## src/rtl/pcpu_dec_pkg.sv

```systemverilog
// ============================================================================
//  pcpu_dec_pkg
//  Opcodes, ALU modes, jump condition codes and decoder states.
//  Revision: 1.0
// ============================================================================
`default_nettype none

package pcpu_dec_pkg;

    localparam logic [6:0] OP_NOP = 7'h00;
    localparam logic [6:0] OP_MOV = 7'h01;
    localparam logic [6:0] OP_LDD = 7'h02;
    localparam logic [6:0] OP_LDO = 7'h03;
    localparam logic [6:0] OP_LDI = 7'h04;
    localparam logic [6:0] OP_STD = 7'h05;
    localparam logic [6:0] OP_STO = 7'h06;
    localparam logic [6:0] OP_ADD = 7'h07;
    localparam logic [6:0] OP_ADI = 7'h08;
    localparam logic [6:0] OP_ADC = 7'h09;
    localparam logic [6:0] OP_SUB = 7'h0A;
    localparam logic [6:0] OP_SUC = 7'h0B;
    localparam logic [6:0] OP_CMP = 7'h0C;
    localparam logic [6:0] OP_CMI = 7'h0D;
    localparam logic [6:0] OP_JMP = 7'h0E;

    localparam logic [3:0] ALU_ADD    = 4'b0000;
    localparam logic [3:0] ALU_SUB    = 4'b0001;
    localparam logic [3:0] ALU_PASS_L = 4'b1001;
    localparam logic [3:0] ALU_PASS_R = 4'b1010;

    localparam logic [3:0] JC_CA = 4'd1;
    localparam logic [3:0] JC_EQ = 4'd2;
    localparam logic [3:0] JC_LT = 4'd3;
    localparam logic [3:0] JC_GT = 4'd4;
    localparam logic [3:0] JC_LE = 4'd5;
    localparam logic [3:0] JC_GE = 4'd6;
    localparam logic [3:0] JC_NE = 4'd7;
    localparam logic [3:0] JC_OV = 4'd8;
    localparam logic [3:0] JC_NV = 4'd9;

    localparam int FLAG_Z = 0;
    localparam int FLAG_C = 1;
    localparam int FLAG_N = 2;
    localparam int FLAG_V = 3;

    typedef enum logic [1:0] {
        ST_IDLE = 2'd0,
        ST_EXEC = 2'd1,
        ST_MEM  = 2'd2
    } state_t;

    function automatic logic is_mem_op(input logic [6:0] op);
        return (op == OP_LDD) || (op == OP_LDO) || (op == OP_STD) || (op == OP_STO);
    endfunction

endpackage

`default_nettype wire

```

## src/rtl/decoder_jcond.sv

```systemverilog
// ============================================================================
//  decoder_jcond
//  Jump condition evaluation: condition code + Z/C/N/V flags -> jmp_en.
//  Revision: 1.0
// ============================================================================
`default_nettype none

module decoder_jcond
    import pcpu_dec_pkg::*;
(
    input  logic [3:0] cond,
    input  logic [3:0] flags,
    output logic       jmp_en
);

    logic z, c, n, v;

    assign z = flags[FLAG_Z];
    assign c = flags[FLAG_C];
    assign n = flags[FLAG_N];
    assign v = flags[FLAG_V];

    always_comb begin
        jmp_en = 1'b1;
        case (cond)
            JC_CA:   jmp_en = c;
            JC_EQ:   jmp_en = z;
            JC_LT:   jmp_en = n;
            JC_GT:   jmp_en = ~(n | z);
            JC_LE:   jmp_en = n | z;
            JC_GE:   jmp_en = ~n;
            JC_NE:   jmp_en = ~z;
            JC_OV:   jmp_en = v;
            JC_NV:   jmp_en = ~v;
            default: jmp_en = 1'b1;
        endcase
    end

endmodule

`default_nettype wire

```

## src/rtl/decoder_seq.sv

```systemverilog
// ============================================================================
//  decoder_seq
//  Handshaked instruction decoder with IR, RAM wait-state stretching and jumps.
//  Optional feature macro: DECODER_SEQ_ILLEGAL_TRAP_EN (illegal-opcode trap).
//  Revision: 1.0
// ============================================================================
`default_nettype none

module decoder_seq
    import pcpu_dec_pkg::*;
#(
    parameter  int REG_AW  = 3,
    parameter  int FLAGS_W = 5,
    localparam int REG_CNT = 2 ** REG_AW,
    localparam int INSTR_W = 7 + 3 * REG_AW
) (
    input  logic               clk,
    input  logic               rst_n,
    input  logic [INSTR_W-1:0] instr,
    input  logic               instr_valid,
    output logic               instr_ready,
    input  logic [FLAGS_W-1:0] flags,
    input  logic               mem_ack,
    output logic               pc_inc,
    output logic               pc_ie,
    output logic               reg_in_mux_ctl,
    output logic               alu_r_mux_ctl,
    output logic               alu_cin,
    output logic [3:0]         alu_mode,
    output logic [REG_AW-1:0]  reg_l_ctl,
    output logic [REG_AW-1:0]  reg_r_ctl,
    output logic [REG_CNT-1:0] gp_reg_ie,
    output logic               alu_flags_ie,
    output logic               ram_read,
    output logic               ram_write,
    output logic               busy,
    output logic               trap
);

    state_t             state;
    logic [INSTR_W-1:0] ir;
    logic               live;

    logic [6:0]        op;
    logic [REG_AW-1:0] tg, fo, so;
    logic              active, mem_op, retire, illegal, jmp_en, taken, load;
    logic              wr_reg, wr_flags, rmux, inmux, cin;
    logic [3:0]        mode;

    assign op = ir[6:0];
    assign tg = ir[7 +: REG_AW];
    assign fo = ir[7 + REG_AW +: REG_AW];
    assign so = ir[7 + 2 * REG_AW +: REG_AW];

    generate
        if (FLAGS_W > 4) begin : g_spare_flags
            logic unused_flags;
            assign unused_flags = ^flags[FLAGS_W-1:4];
        end
    endgenerate

    decoder_jcond u_jcond (
        .cond   (ir[10:7]),
        .flags  (flags[3:0]),
        .jmp_en (jmp_en)
    );

    assign active = (state == ST_EXEC) || (state == ST_MEM);
    assign mem_op = is_mem_op(op);
    assign retire = active && (!mem_op || mem_ack);

`ifdef DECODER_SEQ_ILLEGAL_TRAP_EN
    assign illegal = active && (op > OP_JMP);
`else
    assign illegal = 1'b0;
`endif

    assign taken = retire && (op == OP_JMP) && jmp_en;

    always_comb begin
        wr_reg   = 1'b0;
        wr_flags = 1'b0;
        mode     = ALU_ADD;
        rmux     = 1'b0;
        inmux    = 1'b0;
        cin      = 1'b0;
        case (op)
            OP_MOV: begin wr_reg = 1'b1; mode = ALU_PASS_L; end
            OP_LDD: begin wr_reg = 1'b1; inmux = 1'b1; rmux = 1'b1; mode = ALU_PASS_R; end
            OP_LDO: begin wr_reg = 1'b1; inmux = 1'b1; rmux = 1'b1; end
            OP_LDI: begin wr_reg = 1'b1; rmux = 1'b1; mode = ALU_PASS_R; end
            OP_STD: begin rmux = 1'b1; mode = ALU_PASS_R; end
            OP_STO: begin rmux = 1'b1; end
            OP_ADD: begin wr_reg = 1'b1; wr_flags = 1'b1; end
            OP_ADI: begin wr_reg = 1'b1; wr_flags = 1'b1; rmux = 1'b1; end
            OP_ADC: begin wr_reg = 1'b1; wr_flags = 1'b1; cin = flags[FLAG_C]; end
            OP_SUB: begin wr_reg = 1'b1; wr_flags = 1'b1; mode = ALU_SUB; end
            OP_SUC: begin wr_reg = 1'b1; wr_flags = 1'b1; mode = ALU_SUB; cin = flags[FLAG_C]; end
            OP_CMP: begin wr_flags = 1'b1; mode = ALU_SUB; end
            OP_CMI: begin wr_flags = 1'b1; mode = ALU_SUB; rmux = 1'b1; end
            OP_JMP: begin rmux = 1'b1; mode = ALU_PASS_R; end
            default: ;
        endcase
    end

    // Controls are only meaningful while an instruction occupies the IR.
    assign alu_mode       = active ? mode  : 4'b0000;
    assign alu_r_mux_ctl  = active && rmux;
    assign reg_in_mux_ctl = active && inmux;
    assign alu_cin        = active && cin;
    assign reg_l_ctl      = active ? fo : '0;
    assign reg_r_ctl      = active ? so : '0;
    assign ram_read       = active && ((op == OP_LDD) || (op == OP_LDO));
    assign ram_write      = active && ((op == OP_STD) || (op == OP_STO));

    assign gp_reg_ie    = (retire && wr_reg) ? (REG_CNT'(1) << tg) : '0;
    assign alu_flags_ie = retire && wr_flags;
    assign pc_ie        = taken;
    assign pc_inc       = retire && !taken && !illegal;
    assign trap         = retire && illegal;
    assign busy         = (state != ST_IDLE);

    // A taken jump or trap refuses the next word: fetch is redirected.
    assign instr_ready = live && ((state == ST_IDLE) || (retire && !taken && !illegal));
    assign load        = instr_valid && instr_ready;

    always_ff @(posedge clk or negedge rst_n) begin
        if (!rst_n) begin
            state <= ST_IDLE;
            ir    <= '0;
            live  <= 1'b0;
        end else begin
            live <= 1'b1;
            case (state)
                ST_IDLE: begin
                    if (load) begin
                        ir    <= instr;
                        state <= ST_EXEC;
                    end
                end
                ST_EXEC, ST_MEM: begin
                    if (retire) begin
                        if (load) begin
                            ir    <= instr;
                            state <= ST_EXEC;
                        end else begin
                            state <= ST_IDLE;
                        end
                    end else begin
                        state <= ST_MEM;
                    end
                end
                default: state <= ST_IDLE;
            endcase
        end
    end

endmodule

`default_nettype wire

```

## config.mk

```make
export PLATFORM = ihp-sg13g2
export DESIGN_NAME = decoder_seq
export DESIGN_NICKNAME = d
export VERILOG_FILES = /design/src/rtl/pcpu_dec_pkg.sv /design/src/rtl/decoder_jcond.sv /design/src/rtl/decoder_seq.sv
export SDC_FILE = /design/constraint.sdc
export NUM_CORES = 1
export LEC_CHECK = 0
export ABC_AREA = 1
export BUFFER_PORTS_ARGS = -buffer_cell sg13g2_buf_2
export CAP_MARGIN = 20
export CORE_MARGIN = 20
export CORE_UTILIZATION = 47
export CTS_CLUSTER_DIAMETER = 50
export CTS_CLUSTER_SIZE = 4
export DETAILED_ROUTE_END_ITERATION = 16
export GPL_ROUTABILITY_DRIVEN = 0
export PLACE_DENSITY = 0.78
export SLEW_MARGIN = 20
export SYNTH_ARGS = -nofsm -noshare
export SYNTH_HDL_FRONTEND = slang
export SYNTH_SLANG_ARGS = --single-unit
```

## constraint.sdc

```tcl
create_clock -name clk -period 1.2 [get_ports clk]
set_input_delay 0.24 -clock clk [delete_from_list [all_inputs] [get_ports clk]]
set_output_delay 0.24 -clock clk [all_outputs]
set_load 0.05 [all_outputs]
```

==> results by group, run 1 <==
Global routing
  • GRT busiest layer: Metal2
  • GR Util Metal2: 20.3%
  • Vias in the first global route: 1562
  • Total gr overflow: 0
  • Initial antenna violation count: 0
  • Grt Metal4 use: 0%
  • Wire length of the first global-routing pass: 10.0 mm
  • Metal3 Use GR: 10.3%
  • Total Routing Usage GR: 7.32%
  • Largest net degree at the start of global routing: 9

Cells and area
  • Final nets: 331
  • P&R area growth vs syn: 64.2%
  • Non-filler cells, final: 307
  • Commonest non-fill, non-tap cell in the layout: buf_1
  • Most used cells in the layout excluding fill and tap cells: 57 x buf_1, 41 x nand2_2, 39 x buf_2
  • Share of cells above drive strength 1: 53.4%
  • Fill count: 183
  • Ant diodes: 0

Yosys
  • Yosys warnings: 1
  • Synth unique cells: 29
  • Avg Cell Area, Syn: 13.3 um2
  • Mapped Area: 2490 um2
  • Cell count after synthesis: 187
  • Synth Register Bits: 19
  • Register area share after synthesis: 37.4%

Timing
  • Final Hold Viols: 0
  • Fmax: 644 MHz
  • Final critical-path share of the clock period: 129%
  • Slew Limit Fails: 0
  • Tmin final: 1.55 ns
  • Fin Hold WS: 0.226 ns
  • Max-fanout violation count: 0
  • Final setup vio count: 37
  • Clk_skew: 0.00456 ns
  • Setup repair after global routing missed its margin: true
  • Relative slew slack: 90.9%
  • Worst-Margin Slew: 0.227 ns
  • TNS Setup: -8.02 ns
  • Setup slack after layout: -0.352 ns

Place
  • Placement Setup Slack: -0.126 ns
  • Dpl hpwl: 4.69 mm
  • Number of port buffers: 50
  • Placed Cells incl. Taps: 285

Setup path
  • Critical path launch point type: register
  • Critical Path AT: 1.31 ns
  • Max FO, Critical Path: 4
  • Crit-path cells: nor2_2 -> nand2b_2 -> nor2b_2 -> nand2_2 -> nand4_1 -> and2_2 -> nand2_2 -> buf_2 -> nor2_2 -> buf_8
  • R2R Path Start: ir[4]
  • Critical Path Sink Type: primary output
  • CP max stage delay: 0.20 ns
  • Flop2flop setup slack: -0.20 ns
  • Worst path slowest cell: dfrbpq_2
  • Critical path class: reg -> out
  • Startpoint of the most critical setup path: ir[4]
  • R2R depth: 14
  • Worst path required time: 0.96 ns
  • Worst r2r dst: ir[6]

Floorplan
  • Top Ports: 54
  • Initial Utilization: 50.5%
  • Die ar.: 12700 um2
  • Die W: 113 um
  • Tap cells: 0
  • DIE HEIGHT: 113 um
  • Core Area: 4930 um2
  • Core Rows: 18

Hold path
  • Hold depth: 3
  • Min-Delay Path Class: in -> reg
  • Hold path start: instr[13]
  • Hold EP: ir[13]

Power and ir drop
  • P_leak: 98.8 nW
  • PwrDens: 492 nW/um2
  • Peak VDD IR: 0.00528 V
  • Total power: 0.00201 W

Drt
  • Vias: 1627
  • Routed WL: 6.92 mm
  • Routed Metal4 length: 296 um
  • Antenna-violating nets left: 0
  • Post-route DRC: 0
  • Vias/cell: 5.30
  • Metal3 WL: 2.67 mm
  • WL per Instance: 22.5 um
  • Detailed Routing Iterations Pass 1: 4
  • Drt initial violations: 65
  • Metal2 wire length: 3.95 mm

CTS
  • CTS buffer count: 5
  • Sink Count: 19
  • H-tree depth: 2
  • Post-CTS Hold Buffers: 0
  • Root Buffer: buf_4
  • Clk buf depth: 2
  • TritonCTS clock tree: built
  • Clock Latency Late Sink: 0.19 ns
  • Worst-path clk slew: 0.04 ns

Status
  • Status: finished, violations left
  • Failing checks: negative setup slack

Run
  • Total of max-cap violations: 0
worst max path at each step:
| stage | to | slack (ns) | depth (start not counted) |
|---|---|---|---|
| after detailed placement | gp_reg_ie[5] | -0.13 | 10 |
| after CTS | gp_reg_ie[5] | -0.28 | 10 |
| after global placement | instr_ready | -0.09 | 11 |
| after floorplan | gp_reg_ie[0] | -0.11 | 9 |
| after global routing | gp_reg_ie[2] | -0.45 | 10 |
| final | gp_reg_ie[1] | -0.35 | 10 |
cell usage after synthesis, drive strengths merged:
master	count	area, um2
nor2b	10	98.0
nand3	7	63.5
buf	12	158
o21ai	1	9.07
inv	17	99.8
dfrbpq	19	931
tiehi	1	7.26
or2	2	18.1
nand2b	3	32.7
nand4	18	196
and2	3	27.2
xor2	1	14.5
nor3	4	43.5
nand2	52	479
nor2	24	185
a22oi	1	10.8
tielo	1	7.26
and3	1	12.7
a21oi	10	96.2
registers in the layout, indices dropped and copies added, names as in the netlist:
name   flops
state      2
live       1
ir        16
what timing repair did:
action | CTS | global route
hold endpoints to repair | 0 | 0
endpoints found under the setup margin | 38 | 43
setup buffers | 13 | 8
pin swaps | 12 | 21
gates resized for setup | 70 | 26
critical path, delay by kind of cell (launching register included):
kind / cells / cell delay [ns]
and+or+nand+nor: 8 / 0.72
buffers and inverters: 2 / 0.19
DFF: 1 / 0.20
routing by layer:
metal | part of all wire (%) | vias to the layer above
Metal1 | - | 853
Metal2 | 57 | 740
Metal3 | 39 | 34
Metal4 | 4.3 | 0
Metal5 | 0 | -
cell families (layout without fill, tap and decap cells):
| logic type | Yosys count | count (layout) | synth area share (%) |
|---|---|---|---|
| other cells | 2 | 3 | 0.583 |
| compound gates | 12 | 12 | 4.66 |
| simple gates | 124 | 124 | 46.4 |
| flops | 19 | 19 | 37.4 |
| buf+inv | 29 | 148 | 10.4 |
| xor+xnor | 1 | 1 | 0.583 |
final cells by class:
cell class              count  area, um2  share of cell area, %
repair buffers            123       1470                   36.0
clock inverters             1       5.44                  0.133
inverters                  17        123                   3.02
clock buffers               7       87.1                   2.13
multi-input cells         137       1430                   35.0
tie cells                   3       21.8                  0.533
flip-flops and latches     19        947                   23.2
per-stage QoR:
step | util [%] | cell area, um2
3_5_place_dp | 67.7 | 3340
6_report | 82.9 | 4090
4_1_cts | 79.0 | 3900
5_1_grt | 82.9 | 4090
3_3_place_gp | 67.7 | 3340
2_1_floorplan | - | 2590
power breakdown:
group	total (W)	switching [W]	internal, W
registers	0.00104	0.0000619	0.000976
logic	0.000649	0.000341	0.000307
clock network	0.000322	0.000148	0.000174
Note: power is estimated with default switching activity, not from simulation.
==> run 2, diff against run 1 <==
CAP_MARGIN = default   (was 20)
CORE_UTILIZATION = 46   (was 47)
PLACE_DENSITY = 0.77   (was 0.78)
SYNTH_HIERARCHICAL = 1   (was default)
==> run 2 against run 1 <==
Net effect: the flow still finishes with violations (negative setup slack); cell count shrank 0.65%; synthesized cell count is the same; power shrank 0.93%; flip-flop and latch count is the same; setup slack gained 0.037 ns; first-iteration DRC count grew 35%; clock power shrank 2%; clock-buffer cell count is the same; largest power group unchanged.
==> results by group, run 2 <==
CTS
  • Root Buffer: buf_4 (unchanged)
  • TritonCTS clock tree: built (unchanged)
  • CTS buffer count: 5 (unchanged)
  • Post-CTS Hold Buffers: 0 (unchanged)
  • Sink Count: 19 (unchanged)
  • H-tree depth: 2 (unchanged)
  • Worst-path clk slew: 0.04 ns (about the same)
  • Clk buf depth: 2 (unchanged)
  • Clock Latency Late Sink: 0.18 ns (was 0.19 ns)

Cells and area
  • P&R area growth vs syn: 66.4% (was 64.2%)
  • Most used cells in the layout excluding fill and tap cells: 57 x buf_1, 38 x nand2_1, 31 x buf_2 (was 57 x buf_1, 41 x nand2_2, 39 x buf_2)
  • Number of flip-flops in the largest register: 16 (unchanged)
  • Share of cells above drive strength 1: 43.3% (was 53.4%)
  • Ant diodes: 0 (unchanged)
  • Commonest non-fill, non-tap cell in the layout: buf_1 (unchanged)
  • Biggest regs: ir (16), state (2), live (1) (unchanged)
  • Non-filler cells, final: 305 (was 307)
  • Top reg by flops: ir (unchanged)
  • Final nets: 329 (was 331)

Timing
  • Final Hold Viols: 0 (unchanged)
  • Clk_skew: 0.00699 ns (was 0.00456 ns)
  • Setup repair after global routing missed its margin: true (unchanged)
  • Final critical-path share of the clock period: 126% (was 129%)
  • Tmin final: 1.51 ns (was 1.55 ns)
  • Fmax: 660 MHz (was 644 MHz)
  • Final setup vio count: 37 (unchanged)
  • Relative slew slack: 91.0% (was 90.9%)
  • Worst-Margin Slew: 0.225 ns (was 0.227 ns)
  • Max-fanout violation count: 0 (unchanged)
  • Slew Limit Fails: 0 (unchanged)
  • Setup slack after layout: -0.315 ns (was -0.352 ns)

Yosys
  • Synth unique cells: 25 (was 29)
  • Avg Cell Area, Syn: 12.7 um2 (was 13.3 um2)
  • Area contributors post-synth: dfrbpq_1 39%, nand2_1 14%, nand4_1 7.8% (was dfrbpq_1 37%, nand2_2 12%, nand4_1 7.9%)
  • Post-synth top area cell: dfrbpq_1 (unchanged)
  • Yosys warnings: 4 (was 1)
  • Synth Register Bits: 19 (unchanged)
  • Cell count after synthesis: 187 (unchanged)
  • Primary FF master, synth: dfrbpq_1 (unchanged)
  • Most instantiated library cell after synthesis: nand2_1 (was nand2_2)
  • Register area share after synthesis: 39.0% (was 37.4%)
  • Most instantiated cells after synthesis: 46 x nand2_1, 20 x nor2_1, 19 x dfrbpq_1, 17 x nand4_1, 15 x inv_1 (was 28 x nand2_2, 24 x nand2_1, 21 x nor2_1, 19 x dfrbpq_1, 18 x nand4_1)
  • Mapped Area: 2380 um2 (was 2490 um2)
  • Area fraction of the dominant cell type after synthesis: 39.0% (was 37.4%)

Floorplan
  • Die ar.: 12500 um2 (was 12700 um2)
  • Top Ports: 54 (unchanged)
  • Tap cells: 0 (unchanged)
  • Core Area: 4870 um2 (was 4930 um2)
  • Die W: 112 um (was 113 um)
  • DIE HEIGHT: 112 um (was 113 um)
  • Initial Utilization: 49.0% (was 50.5%)
  • Core Rows: 18 (unchanged)

Setup path
  • Crit-path leading delay family: simple AND/OR/NAND/NOR gates (unchanged)
  • Max FO, Critical Path: 4 (unchanged)
  • CP max stage delay: 0.19 ns (was 0.20 ns)
  • Critical path depth: 10 (unchanged)
  • Critical path launch point type: register (unchanged)
  • R2R depth: 12 (was 14)
  • Critical Path AT: 1.27 ns (was 1.31 ns)
  • Critical path class: reg -> out (unchanged)
  • Top cell by count, worst path: nor2_2
  • Worst path slowest cell: dfrbpq_2 (unchanged)
  • Worst Path Buf+Inv: 2 (unchanged)
  • Crit-path cells: nor2_2 -> nand2_2 -> nor2_2 -> nand2_2 -> nand4_1 -> nor2b_2 -> nand2b_1 -> buf_4 -> nor2_2 -> buf_8 (was nor2_2 -> nand2b_2 -> nor2b_2 -> nand2_2 -> nand4_1 -> and2_2 -> nand2_2 -> buf_2 -> nor2_2 -> buf_8)
  • Critical Path Sink Type: primary output (unchanged)
  • Worst path required time: 0.96 ns (about the same)

Drt
  • Detailed Routing Iterations Pass 1: 4 (unchanged)
  • Metal3 WL: 2.63 mm (was 2.67 mm)
  • Routed Metal4 length: 207 um (was 296 um)
  • Vias: 1596 (was 1627)
  • Metal2 wire length: 3.69 mm (was 3.95 mm)
  • Post-route DRC: 0 (unchanged)
  • Routed WL: 6.52 mm (was 6.92 mm)
  • Antenna-violating nets left: 0 (unchanged)
  • Vias/cell: 5.23 (was 5.30)
  • WL per Instance: 21.4 um (was 22.5 um)
  • Drt initial violations: 88 (was 65)

Hold path
  • Hold depth: 3 (unchanged)
  • Min-Delay Path Class: in -> reg (unchanged)

Power and ir drop
  • Switch share: 26.6% (was 27.4%)
  • Internal power: 0.00146 W (about the same)
  • Sw power: 0.000529 W (was 0.000551 W)
  • Clock power share: 15.8% (was 16.0%)
  • P_leak: 97.6 nW (was 98.8 nW)
  • PwrDens: 502 nW/um2 (was 492 nW/um2)
  • Combinational share of power: 32.7% (was 32.3%)
  • Sequential power share: 51.6% (was 51.7%)
  • Total power: 0.00199 W (was 0.00201 W)
  • Peak VDD IR: 0.00445 V (was 0.00528 V)

Global routing
  • Vias in the first global route: 1556 (was 1562)
  • Largest net degree at the start of global routing: 9 (unchanged)
  • Initial antenna violation count: 0 (unchanged)
  • Wire length of the first global-routing pass: 9.87 mm (was 10.0 mm)
  • Total Routing Usage GR: 7.00% (was 7.32%)
  • Total gr overflow: 0 (unchanged)

Status
  • Failing checks: negative setup slack (unchanged)
  • Status: finished, violations left (unchanged)

Place
  • Dpl hpwl: 4.65 mm (was 4.69 mm)
  • Placed Cells incl. Taps: 282 (was 285)
  • Number of port buffers: 50 (unchanged)

Run
  • Total of max-cap violations: 0 (unchanged)
-- run 2: changes by cell type in the layout (fill, tap and decap cells not counted), sizes merged, moves of 2 or more --
cell,before,now
nand3,7,12
a21oi,10,6
nand2,52,54
buf,130,127
-- run 2: power by group through the flow --
stage	clock network [W]	registers (W)	logic, W
2_1_floorplan	0	0.00103	0.000317
3_5_place_dp	0	0.00103	0.000507
5_1_grt	0.000340	0.00103	0.000703
3_3_place_gp	0	0.00103	0.000494
6_report	0.000314	0.00103	0.000650
4_1_cts	0.000320	0.00102	0.000591
-- run 2: repair_timing --
item                       in CTS  in global routing
pin swaps                      19                 17
setup buffers                  23                 11
gates resized for setup        67                 23
setup endpoints to repair      43                 43
-- run 2: final cells by class --
class | count | area, um2
tie cells | 3 | 21.8
repair buffers | 120 | 1450
multi-input cells | 138 | 1350
fillers | 197 | 900
flip-flops and latches | 19 | 945
inverters | 17 | 107
clock buffers | 7 | 87.1
clock inverters | 1 | 5.44
-- run 2: path summary, 6_finish.rpt --
kind                       startpoint            to  slack (ns)
max                             ir[6]  gp_reg_ie[1]       -0.31
min                         instr[14]        ir[14]        0.23
max reg2reg                     ir[4]        ir[15]       -0.20
min reg2reg                    ir[14]        ir[14]        0.29
max in group asynchronous       rst_n        ir[11]        0.66
min in group asynchronous       rst_n         ir[9]        0.26
-- run 2: kinds of logic after synthesis --
group / share of synthesized area (%)
and+or+nand+nor: 46.2
buffers and inverters: 9.06
DFF: 39.0
AOI/OAI and AO/OA: 3.88
xor gates and xnor gates: 1.22
other: 0.609
-- run 2: metrics by stage --
stage / area [um2] / worst slack (ns) / util, % / setup TNS [ns] / hold slack, ns
2_1_floorplan: 2490 / -0.0836 / - / -0.824 / 0.263
3_3_place_gp: 3230 / -0.127 / 66.4 / -2.10 / 0.275
3_5_place_dp: 3230 / -0.173 / 66.4 / -3.44 / 0.281
4_1_cts: 3820 / -0.269 / 78.5 / -6.66 / 0.224
5_1_grt: 3970 / -0.409 / 81.5 / -11.23 / 0.230
6_report: 3970 / -0.315 / 81.5 / -7.76 / 0.230
-- run 2: worst reg2reg max path, stage by stage (launching register included) --
cell and delay (ns):
dfrbpq_2 0.20, buf_1 0.07, nor3_2 0.12, nand3_1 0.15, nand2_2 0.09, nand2_2 0.08, nand3_1 0.09, nand2_2 0.09
buf_8 0.09, nand3_1 0.06, buf_2 0.13, nand2_1 0.06, nand2_1 0.04
-- run 2: routing by layer --
layer	part of all wire, %	vias up	global-route usage (%)
Metal1	-	847	-
Metal2	57	710	18.9
Metal3	40	39	10.2
Metal4	3.2	0	0
Metal5	0	-	0
==> run 3, diff against run 2 <==
CORE_UTILIZATION = 51   (was 46)
PLACE_DENSITY = 0.81   (was 0.77)
clock period = 1.7 ns   (was 1.2 ns; I/O delays follow)
==> run 3 against run 2 <==
Net effect: the flow now finishes without violations; largest cell class is now multi-input combinational cells; highest routed layer unchanged; combinational power shrank 55%; flip-flop and latch count did not move; non-clock buffer count shrank 52; critical path type unchanged; clock skew is 0.0015 ns lower; wire length down 25%; via count down 19%.
==> results by group, run 3 (synthesis gave the netlist of run 2 again) <==
Setup path
  • Max FO, Critical Path: 4 (unchanged)
  • Flop2flop setup slack: 0.30 ns (was -0.20 ns)
  • R2R Path Start: ir[6] (was ir[4])
  • Worst r2r dst: ir[4] (was ir[15])
  • Critical path launch point type: register (unchanged)
  • R2R depth: 13 (was 12)
  • Critical Path AT: 1.30 ns (was 1.27 ns)
  • Worst path required time: 1.36 ns (was 0.96 ns)
  • Critical path class: reg -> out (unchanged)
  • Critical Path Sink Type: primary output (unchanged)

Floorplan
  • Core Rows: 17 (was 18)
  • Die W: 108 um (was 112 um)
  • DIE HEIGHT: 108 um (was 112 um)
  • Core Area: 4380 um2 (was 4870 um2)
  • Tap cells: 0 (unchanged)
  • Top Ports: 54 (unchanged)
  • Initial Utilization: 54.4% (was 49.0%)
  • Die ar.: 11700 um2 (was 12500 um2)

Power and ir drop
  • PwrDens: 389 nW/um2 (was 502 nW/um2)
  • Peak VDD IR: 0.00821 V (was 0.00445 V)
  • Switch share: 26.3% (was 26.6%)
  • Clock power share: 12.9% (was 15.8%)
  • Combinational share of power: 24.9% (was 32.7%)
  • P_leak: 102 nW (was 97.6 nW)
  • Internal power: 0.000862 W (was 0.00146 W)
  • Sw power: 0.000308 W (was 0.000529 W)
  • Sequential power share: 62.2% (was 51.6%)

Timing
  • Final setup vio count: 0 (was 37)
  • Fmax: 608 MHz
  • Clk_skew: 0.00548 ns (was 0.00699 ns)
  • Fin Hold WS: 0.293 ns (was 0.230 ns)
  • Setup slack after layout: 0.0555 ns (was -0.315 ns)
  • Slew Limit Fails: 0 (unchanged)
  • Max-fanout violation count: 0 (unchanged)
  • Final critical-path share of the clock period: 96.7%
  • Worst-Margin Slew: 0.198 ns (was 0.225 ns)
  • Final Hold Viols: 0 (unchanged)
  • Setup repair after global routing missed its margin: true (unchanged)
  • Tmin final: 1.64 ns
  • Relative slew slack: 92.1% (was 91.0%)

Hold path
  • Min-Delay Path Class: reg -> reg (was in -> reg)
  • Hold path start: ir[13] (was instr[14])
  • Hold EP: ir[13] (was ir[14])
  • Hold depth: 2 (was 3)

Cells and area
  • Commonest non-fill, non-tap cell in the layout: buf_2 (was buf_1)
  • P&R area growth vs syn: 26.3% (was 66.4%)
  • Storage cell area: 942 um2 (was 945 um2)
  • Final nets: 277 (was 329)
  • Biggest regs: ir (16), state (2), live (1) (unchanged)
  • Most used cells in the layout excluding fill and tap cells: 49 x buf_2, 42 x nand2_1, 18 x buf_1 (was 57 x buf_1, 38 x nand2_1, 31 x buf_2)
  • Share of cells above drive strength 1: 35.1% (was 43.3%)
  • Top reg by flops: ir (unchanged)
  • Fill count: 234 (was 197)
  • Final Instance Area: 3010 um2 (was 3970 um2)
  • Number of flip-flops in the largest register: 16 (unchanged)
  • Multi-input gate area: 1260 um2 (was 1350 um2)
  • Ant diodes: 0 (unchanged)

CTS
  • Clock Latency Late Sink: 0.19 ns (was 0.18 ns)
  • Root Buffer: buf_2 (was buf_4)
  • Worst-path clk slew: 0.06 ns (was 0.04 ns)
  • Sink Count: 19 (unchanged)
  • H-tree depth: 2 (unchanged)
  • TritonCTS clock tree: built (unchanged)
  • CTS buffer count: 5 (unchanged)
  • Clk buf depth: 2 (unchanged)

Drt
  • Post-route DRC: 0 (unchanged)
  • Drt initial violations: 48 (was 88)
  • Vias/cell: 5.13 (was 5.23)
  • Vias: 1287 (was 1596)
  • Detailed Routing Iterations Pass 1: 4 (unchanged)
  • WL per Instance: 19.4 um (was 21.4 um)
  • Antenna-violating nets left: 0 (unchanged)
  • Routed WL: 4.88 mm (was 6.52 mm)

Place
  • Dpl hpwl: 4.00 mm (was 4.65 mm)
  • Area post-placement: 2840 um2 (was 3230 um2)
  • Number of port buffers: 50 (unchanged)
  • Placement Setup Slack: 0.125 ns (was -0.173 ns)

Global routing
  • Vias in the first global route: 1279 (was 1556)
  • Total gr overflow: 0 (unchanged)
  • Wire length of the first global-routing pass: 7.65 mm (was 9.87 mm)
  • Total Routing Usage GR: 5.87% (was 7.00%)
  • Initial antenna violation count: 0 (unchanged)
  • Largest net degree at the start of global routing: 9 (unchanged)

Run
  • Total of max-cap violations: 0 (unchanged)

Status
  • Status: completed (was finished, violations left)
-- run 3: worst max-delay path, cell delays in order, from the launching register on --
cell and delay (ns):
dfrbpq_2 0.21, nor2_2 0.06, nand2_2 0.08, nor2_2 0.14, nand2_2 0.08, nand4_1 0.06, nor2b_2 0.14, nand2b_2 0.08
nor2_1 0.09, buf_2 0.18
-- run 3: how the worst max path moves through the flow --
stage,from,endpoint,cells after the start
after detailed placement,flags[1],ir[5],15
final,ir[6],gp_reg_ie[2],9
after CTS,ir[6],gp_reg_ie[1],9
after floorplan,flags[1],instr_ready,11
after global routing,ir[4],gp_reg_ie[2],9
after global placement,flags[1],ir[0],15
-- run 3: final cells by class --
cell class | instances | area share, %
clock buffers | 5 | 1.51
clock inverters | 1 | 0.181
inverters | 17 | 3.44
multi-input cells | 138 | 41.8
flip-flops and latches | 19 | 31.3
tie cells | 3 | 0.723
repair buffers | 68 | 21.1
-- run 3: metrics by stage --
| step | power [W] | utilization (%) | cells | TNS (ns) |
|---|---|---|---|---|
| floorplan | 0.000931 | - | 188 | 0 |
| global placement | 0.00100 | 64.9 | 242 | 0 |
| detailed placement | 0.00101 | 64.9 | 242 | 0 |
| CTS | 0.00116 | 66.2 | 248 | 0 |
| global route | 0.00123 | 68.7 | 251 | -0.297 |
| finish | 0.00117 | 68.7 | 251 | 0 |
-- run 3: power groups by stage --
stage / logic [W] / registers [W] / clock network, W
after floorplan: 0.000211 / 0.000720 / 0
after global placement: 0.000274 / 0.000730 / 0
after detailed placement: 0.000277 / 0.000731 / 0
after CTS: 0.000278 / 0.000724 / 0.000158
after global routing: 0.000323 / 0.000735 / 0.000174
final: 0.000291 / 0.000728 / 0.000151
-- run 3: per-layer routing --
layer	GRT usage, %	routed length [um]	vias to the layer above	part of all wire [%]
Metal1	-	-	736	-
Metal2	13.6	2500	543	51
Metal3	10.2	2320	8	48
Metal4	0	52	0	1.1
Metal5	0	0	-	0
-- run 3: timing repair --
| action | 4_1_cts | 5_1_grt |
|---|---|---|
| endpoints found under the setup margin | 8 | 9 |
| resized for setup | 3 | 20 |
| setup buffers | 0 | 3 |
| pin swaps | 0 | 3 |
| hold buffers | 0 | 0 |
| cloned | 0 | 0 |
